### config.mk
export PLATFORM = ihp-sg13g2
export DESIGN_NAME = div3_bcd_counter_flat
export DESIGN_NICKNAME = d
export VERILOG_FILES = /design/src/rtl/div3_bcd_counter_if.sv /design/src/rtl/div3_bcd_counter.sv /design/src/flat_wrapper.sv
export SDC_FILE = /design/constraint.sdc
export NUM_CORES = 1
export LEC_CHECK = 0
export ABC_AREA = 0
export CAP_MARGIN = 20
export CORE_AREA = 22 22 85 88
export CTS_CLUSTER_DIAMETER = 80
export DETAILED_ROUTE_END_ITERATION = 12
export DIE_AREA = 0 0 107 110
export DONT_BUFFER_PORTS = 1
export SLEW_MARGIN = 30
export SYNTH_ARGS = -nofsm -noshare
export SYNTH_HDL_FRONTEND = slang
export SYNTH_SLANG_ARGS = --single-unit
### constraint.sdc
create_clock -name clk -period 3.7 [get_ports clk]
set_clock_uncertainty 0.15 [all_clocks]
set_input_delay 0 -clock clk [delete_from_list [all_inputs] [get_ports clk]]
set_output_delay 0 -clock clk [all_outputs]
set_load 0.01 [all_outputs]
### src/rtl/div3_bcd_counter_if.sv
// Bus bundle for div3_bcd_counter: divider enable, control strobes, BCD load value and status pulses.
`timescale 1ns/1ps

interface div3_bcd_counter_if;
  logic       fdclk;
  logic       c_up;
  logic       clr;
  logic       load;
  logic [7:0] ld_val;
  logic [7:0] cnt;
  logic       tick;
  logic       wrap;
  logic       ld_err;

  modport master (
    output fdclk, c_up, clr, load, ld_val,
    input  cnt, tick, wrap, ld_err
  );

  modport slave (
    input  fdclk, c_up, clr, load, ld_val,
    output cnt, tick, wrap, ld_err
  );
endinterface

### src/rtl/div3_bcd_counter.sv
// Modulo-60 BCD up/down counter stepped by the rising edge of a divide-by-3 enable.
// Optional macro DIV3_CNT_SAT_EN: saturate at 59/00 instead of wrapping.
`timescale 1ns/1ps

module div3_bcd_counter (
  input  logic                  clk,
  input  logic                  rst_b,
  div3_bcd_counter_if.slave     bus
);

  logic       fdclk_q_reg;
  logic       step;
  logic [3:0] units_reg, units_next;
  logic [3:0] tens_reg, tens_next;
  logic       tick_reg, tick_next;
  logic       wrap_reg, wrap_next;
  logic       ld_err_reg, ld_err_next;

  logic [1:0] digit_ok;
  logic       ld_ok;
  logic [3:0] adj_units, adj_tens;
  logic       adj_wrap;

  assign step = bus.fdclk & ~fdclk_q_reg;

  // Digit 0 (units) may reach 9, digit 1 (tens) only 5.
  generate
    for (genvar gi = 0; gi < 2; gi++) begin : g_digit_chk
      localparam logic [3:0] DIGIT_MAX = (gi == 0) ? 4'd9 : 4'd5;
      assign digit_ok[gi] = (bus.ld_val[gi*4 +: 4] <= DIGIT_MAX);
    end
  endgenerate

  assign ld_ok = &digit_ok;

  // Candidate value one step away in the requested direction, with boundary flag.
  always_comb begin
    adj_units = units_reg;
    adj_tens  = tens_reg;
    adj_wrap  = 1'b0;
    if (bus.c_up) begin
      if (units_reg >= 4'd9) begin
        adj_units = 4'd0;
        if (tens_reg >= 4'd5) begin
          adj_tens = 4'd0;
          adj_wrap = 1'b1;
        end else begin
          adj_tens = tens_reg + 4'd1;
        end
      end else begin
        adj_units = units_reg + 4'd1;
      end
    end else begin
      if (units_reg == 4'd0) begin
        adj_units = 4'd9;
        if (tens_reg == 4'd0) begin
          adj_tens = 4'd5;
          adj_wrap = 1'b1;
        end else begin
          adj_tens = tens_reg - 4'd1;
        end
      end else begin
        adj_units = units_reg - 4'd1;
      end
    end
  end

  // clr beats load beats step; losers are dropped, not queued.
  always_comb begin
    units_next  = units_reg;
    tens_next   = tens_reg;
    tick_next   = 1'b0;
    wrap_next   = 1'b0;
    ld_err_next = 1'b0;
    if (bus.clr) begin
      units_next = 4'd0;
      tens_next  = 4'd0;
    end else if (bus.load) begin
      if (ld_ok) begin
        tens_next  = bus.ld_val[7:4];
        units_next = bus.ld_val[3:0];
      end else begin
        ld_err_next = 1'b1;
      end
    end else if (step) begin
      wrap_next = adj_wrap;
`ifdef DIV3_CNT_SAT_EN
      if (!adj_wrap) begin
        units_next = adj_units;
        tens_next  = adj_tens;
        tick_next  = 1'b1;
      end
`else
      units_next = adj_units;
      tens_next  = adj_tens;
      tick_next  = 1'b1;
`endif
    end
  end

  // fdclk_q resets high to mirror the divider, suppressing a step on the first edge.
  always_ff @(posedge clk or negedge rst_b) begin
    if (!rst_b) begin
      fdclk_q_reg <= 1'b1;
      units_reg   <= 4'd0;
      tens_reg    <= 4'd0;
      tick_reg    <= 1'b0;
      wrap_reg    <= 1'b0;
      ld_err_reg  <= 1'b0;
    end else begin
      fdclk_q_reg <= bus.fdclk;
      units_reg   <= units_next;
      tens_reg    <= tens_next;
      tick_reg    <= tick_next;
      wrap_reg    <= wrap_next;
      ld_err_reg  <= ld_err_next;
    end
  end

  assign bus.cnt    = {tens_reg, units_reg};
  assign bus.tick   = tick_reg;
  assign bus.wrap   = wrap_reg;
  assign bus.ld_err = ld_err_reg;

endmodule

### src/flat_wrapper.sv
// flat-port wrapper written by rule: the top's interface ports become plain ports
module div3_bcd_counter_flat 
  (clk, rst_b, bus_fdclk, bus_c_up, bus_clr, bus_load, bus_ld_val, bus_cnt, bus_tick, bus_wrap, bus_ld_err);
  div3_bcd_counter_if bus_i ();
  input  logic clk;
  input  logic rst_b;
  input wire logic [$bits(bus_i.fdclk)-1:0] bus_fdclk;
  input wire logic [$bits(bus_i.c_up)-1:0] bus_c_up;
  input wire logic [$bits(bus_i.clr)-1:0] bus_clr;
  input wire logic [$bits(bus_i.load)-1:0] bus_load;
  input wire logic [$bits(bus_i.ld_val)-1:0] bus_ld_val;
  output wire logic [$bits(bus_i.cnt)-1:0] bus_cnt;
  output wire logic [$bits(bus_i.tick)-1:0] bus_tick;
  output wire logic [$bits(bus_i.wrap)-1:0] bus_wrap;
  output wire logic [$bits(bus_i.ld_err)-1:0] bus_ld_err;
  assign bus_i.fdclk = bus_fdclk;
  assign bus_i.c_up = bus_c_up;
  assign bus_i.clr = bus_clr;
  assign bus_i.load = bus_load;
  assign bus_i.ld_val = bus_ld_val;
  assign bus_cnt = bus_i.cnt;
  assign bus_tick = bus_i.tick;
  assign bus_wrap = bus_i.wrap;
  assign bus_ld_err = bus_i.ld_err;
  div3_bcd_counter u_core (.clk(clk), .rst_b(rst_b), .bus(bus_i));
endmodule
==> results.txt <==
R2r startpoint: u_core.units_reg[1]$_DFFE_PN0P_
Critical Path, Cell by Cell: dlygate4sd3_1 > buf_1 > inv_1 > nor3_1 > dlygate4sd3_1
Drt via density: 6.70
Count of cell types in the netlist: 28
H-tree Lvls: 1
Seq/Total Area, Yosys: 0.372
Reg2reg setup slack: 2.45 ns
DIE WIDTH: 107 um
Metal3 routed wirelength: 1.50 mm
Leakage: 147 nW
Syn nets: 123
Deepest clock path buffer count: 2
Initial Util: 0.392
Cells after synthesis: 109
Area growth syn-to-layout: 15.8%
WHS Path Cells: 4
Final setup margin: 2.36 ns
N_taps: 0
Pwr dens: 173 nW/um^2
CTS tree: built
Comb pwr share: 0.234
Synth top area cells: dfrbpq_1, mux2_1, nor2_1, a21oi_1, a221oi_1
DRT Pass-1 Iters: 4
1st-iter DRT viols: 62
Crit path capture type: register
P_int: 0.243 mW
DRT Metal2 WL: 1.96 mm
WHS: 0.0264 ns
Share of cells above drive strength 1: 0.0465
Clock sinks: 12
Crit path from: bus_load
Pin count of the biggest net entering global routing: 13
CP arrival: 1.23 ns
DIE AREA: 11,800 um^2
Initial antenna violation count: 0
RSZ-0062 raised after global routing: false
Worst skew pair latency: 0.16 ns
Hold Path Sink: u_core.tens_reg[1]$_DFFE_PN0P_
YS warnings: 1
Commonest non-fill, non-tap cell in the layout: dlygate4sd3_1
Vias in the first global route: 804
Seq pwr share: 0.638
Worst Hold Class: primary input to register
Max-fanout violation count: 0
DRT antenna net count: 0
DP Worst Slack: 2.48 ns
Flops & latches, synth: 12
Final Max Slew Viols: 0
Switching Power: 0.0738 mW
Fin util: 0.454
DR WL Metal4: 186 um
Slowest cell on crit path: dlygate4sd3_1
CTS Root Cell: buf_2
CTS buffer count: 3
WL per Instance: 28.3 um
Worst path required time: 3.60 ns
First-pass GRT wire length: 5.51 mm
Crit path largest cell delay: 0.39 ns
Seq. cell area: 588 um^2
DP HPWL: 2.54 mm
Total gr overflow: 0
Overall global routing resource usage: 0.0430
Drt drc: 0
Num ports: 25
Inserted Diodes: 0
Leading area contributor after synthesis: dfrbpq_1
Max Freq: 749 MHz
Slew headroom: 0.910
Final WL: 3.65 mm
Final hold violation count: 0
Critical Path Source Type: primary input
Final setup fails: 0
Chip Height: 110 um
Final period util: 0.361
Core area: 4040 um^2
Hold path start: bus_c_up
Netlist Area Pre-Place: 1580 um^2
Site Rows: 17
Via count: 864
Clock share of power: 0.128
Final Total Pwr: 0.317 mW
Worst R2R Path Depth: 6
Status: completed
Postcts setup bufs: 0
Reg2Reg Capture Point: u_core.units_reg[2]$_DFFE_PN0P_
Setup_tns: 0 ns
Routability congestion estimate from global placement: 0.470
Clock-pin slew on the worst setup and hold paths: 0.06 ns
Fin nets: 145
Synth top area share: 0.372
Multi-input gate area in the final layout: 875 um^2
MaxCap Viol Count: 0
Fill count: 251
Worst slew pin tran: 0.227 ns
Buffers on Ports: 0
Net Sw Frac: 0.232
Maximum VDD drop: 581 uV
Avg Synthesized Cell Area: 14.5 um^2
Worst-path fanout max: 8
Most frequent cells in the layout: dlygate4sd3_1, nor2_1, dfrbpq_1
Most Frequent Cell on Critical Path: dlygate4sd3_1
Period minus WS final: 1.34 ns
Crit path kind: primary input to register
## through the flow
step,cell area [um^2],instances
2_1_floorplan,1580,109
3_3_place_gp,1520,106
3_5_place_dp,1520,106
4_1_cts,1800,124
5_1_grt,1830,129
6_report,1830,129
## metal layers
layer | vias up | share of wire | global-route usage
Metal1 | 431 | - | -
Metal2 | 398 | 0.54 | 0.118
Metal3 | 35 | 0.41 | 0.0605
Metal4 | 0 | 0.051 | 0
Metal5 | - | 0 | 0
## cell usage after synthesis
| master | number |
|---|---|
| mux2_1 | 8 |
| o21ai_1 | 8 |
| a21o_1 | 1 |
| buf_1 | 3 |
| a21oi_2 | 1 |
| nand3b_1 | 1 |
| or2_1 | 2 |
| nand2b_1 | 3 |
| nor3_1 | 5 |
| nand3_1 | 2 |
| a221oi_1 | 5 |
| and3_2 | 1 |
| nand2_1 | 5 |
| inv_1 | 6 |
| or3_1 | 2 |
| and3_1 | 2 |
| a22oi_1 | 1 |
| nor4_1 | 2 |
| a21oi_1 | 9 |
| nor2_1 | 13 |
| buf_2 | 2 |
| nand2_2 | 1 |
| xor2_1 | 1 |
| nor2b_1 | 7 |
| buf_8 | 2 |
| nand4_1 | 1 |
| and2_1 | 3 |
| dfrbpq_1 | 12 |
## cell families after synthesis
logic type | Yosys count | synth area share
AO/OA/AOI/OAI | 25 | 0.167
XOR/XNOR | 1 | 0.00917
buffers and inverters | 13 | 0.0757
flip-flops | 12 | 0.372
multiplexers | 8 | 0.0917
AND/OR/NAND/NOR | 50 | 0.284
## worst max-delay path by stage
stage                                 endpoint  slack (ns)  cells past startpoint
2_1_floorplan   u_core.tens_reg[2]$_DFFE_PN0P_        2.52                      6
3_3_place_gp   u_core.units_reg[2]$_DFFE_PN0P_        2.47                      6
3_5_place_dp    u_core.tens_reg[2]$_DFFE_PN0P_        2.48                      6
4_1_cts            u_core.bus.ld_err$_DFF_PN0_        2.38                      4
5_1_grt            u_core.bus.ld_err$_DFF_PN0_        2.27                      5
6_report           u_core.bus.ld_err$_DFF_PN0_        2.36                      5
## power groups by stage
stage	Sequential [mW]	Clock, mW	Combinational (mW)
after floorplan	0.200	0	0.0585
final	0.202	0.0407	0.0743
after global placement	0.206	0	0.0570
after global routing	0.204	0.0451	0.0815
after detailed placement	0.206	0	0.0579
after CTS	0.203	0.0418	0.0715
## critical path, delay by kind of cell
| family | cells | cell delay (ns) |
|---|---|---|
| buffers and inverters | 4 | 1.11 |
| AND/OR/NAND/NOR | 1 | 0.13 |
## repair_timing
item,4_1_cts,5_1_grt
hold endpoints to repair,24,0
setup endpoints to repair,0,0
hold buffers,15,0
resized for setup,0,0
## cell type report
cell class              instances  share of cell area
inverters                       6              0.0178
clock buffers                   3              0.0149
flip-flops and latches         12               0.321
multi-input cells              84               0.477
repair buffers                 24               0.169
(Power assumes the default switching activity.)
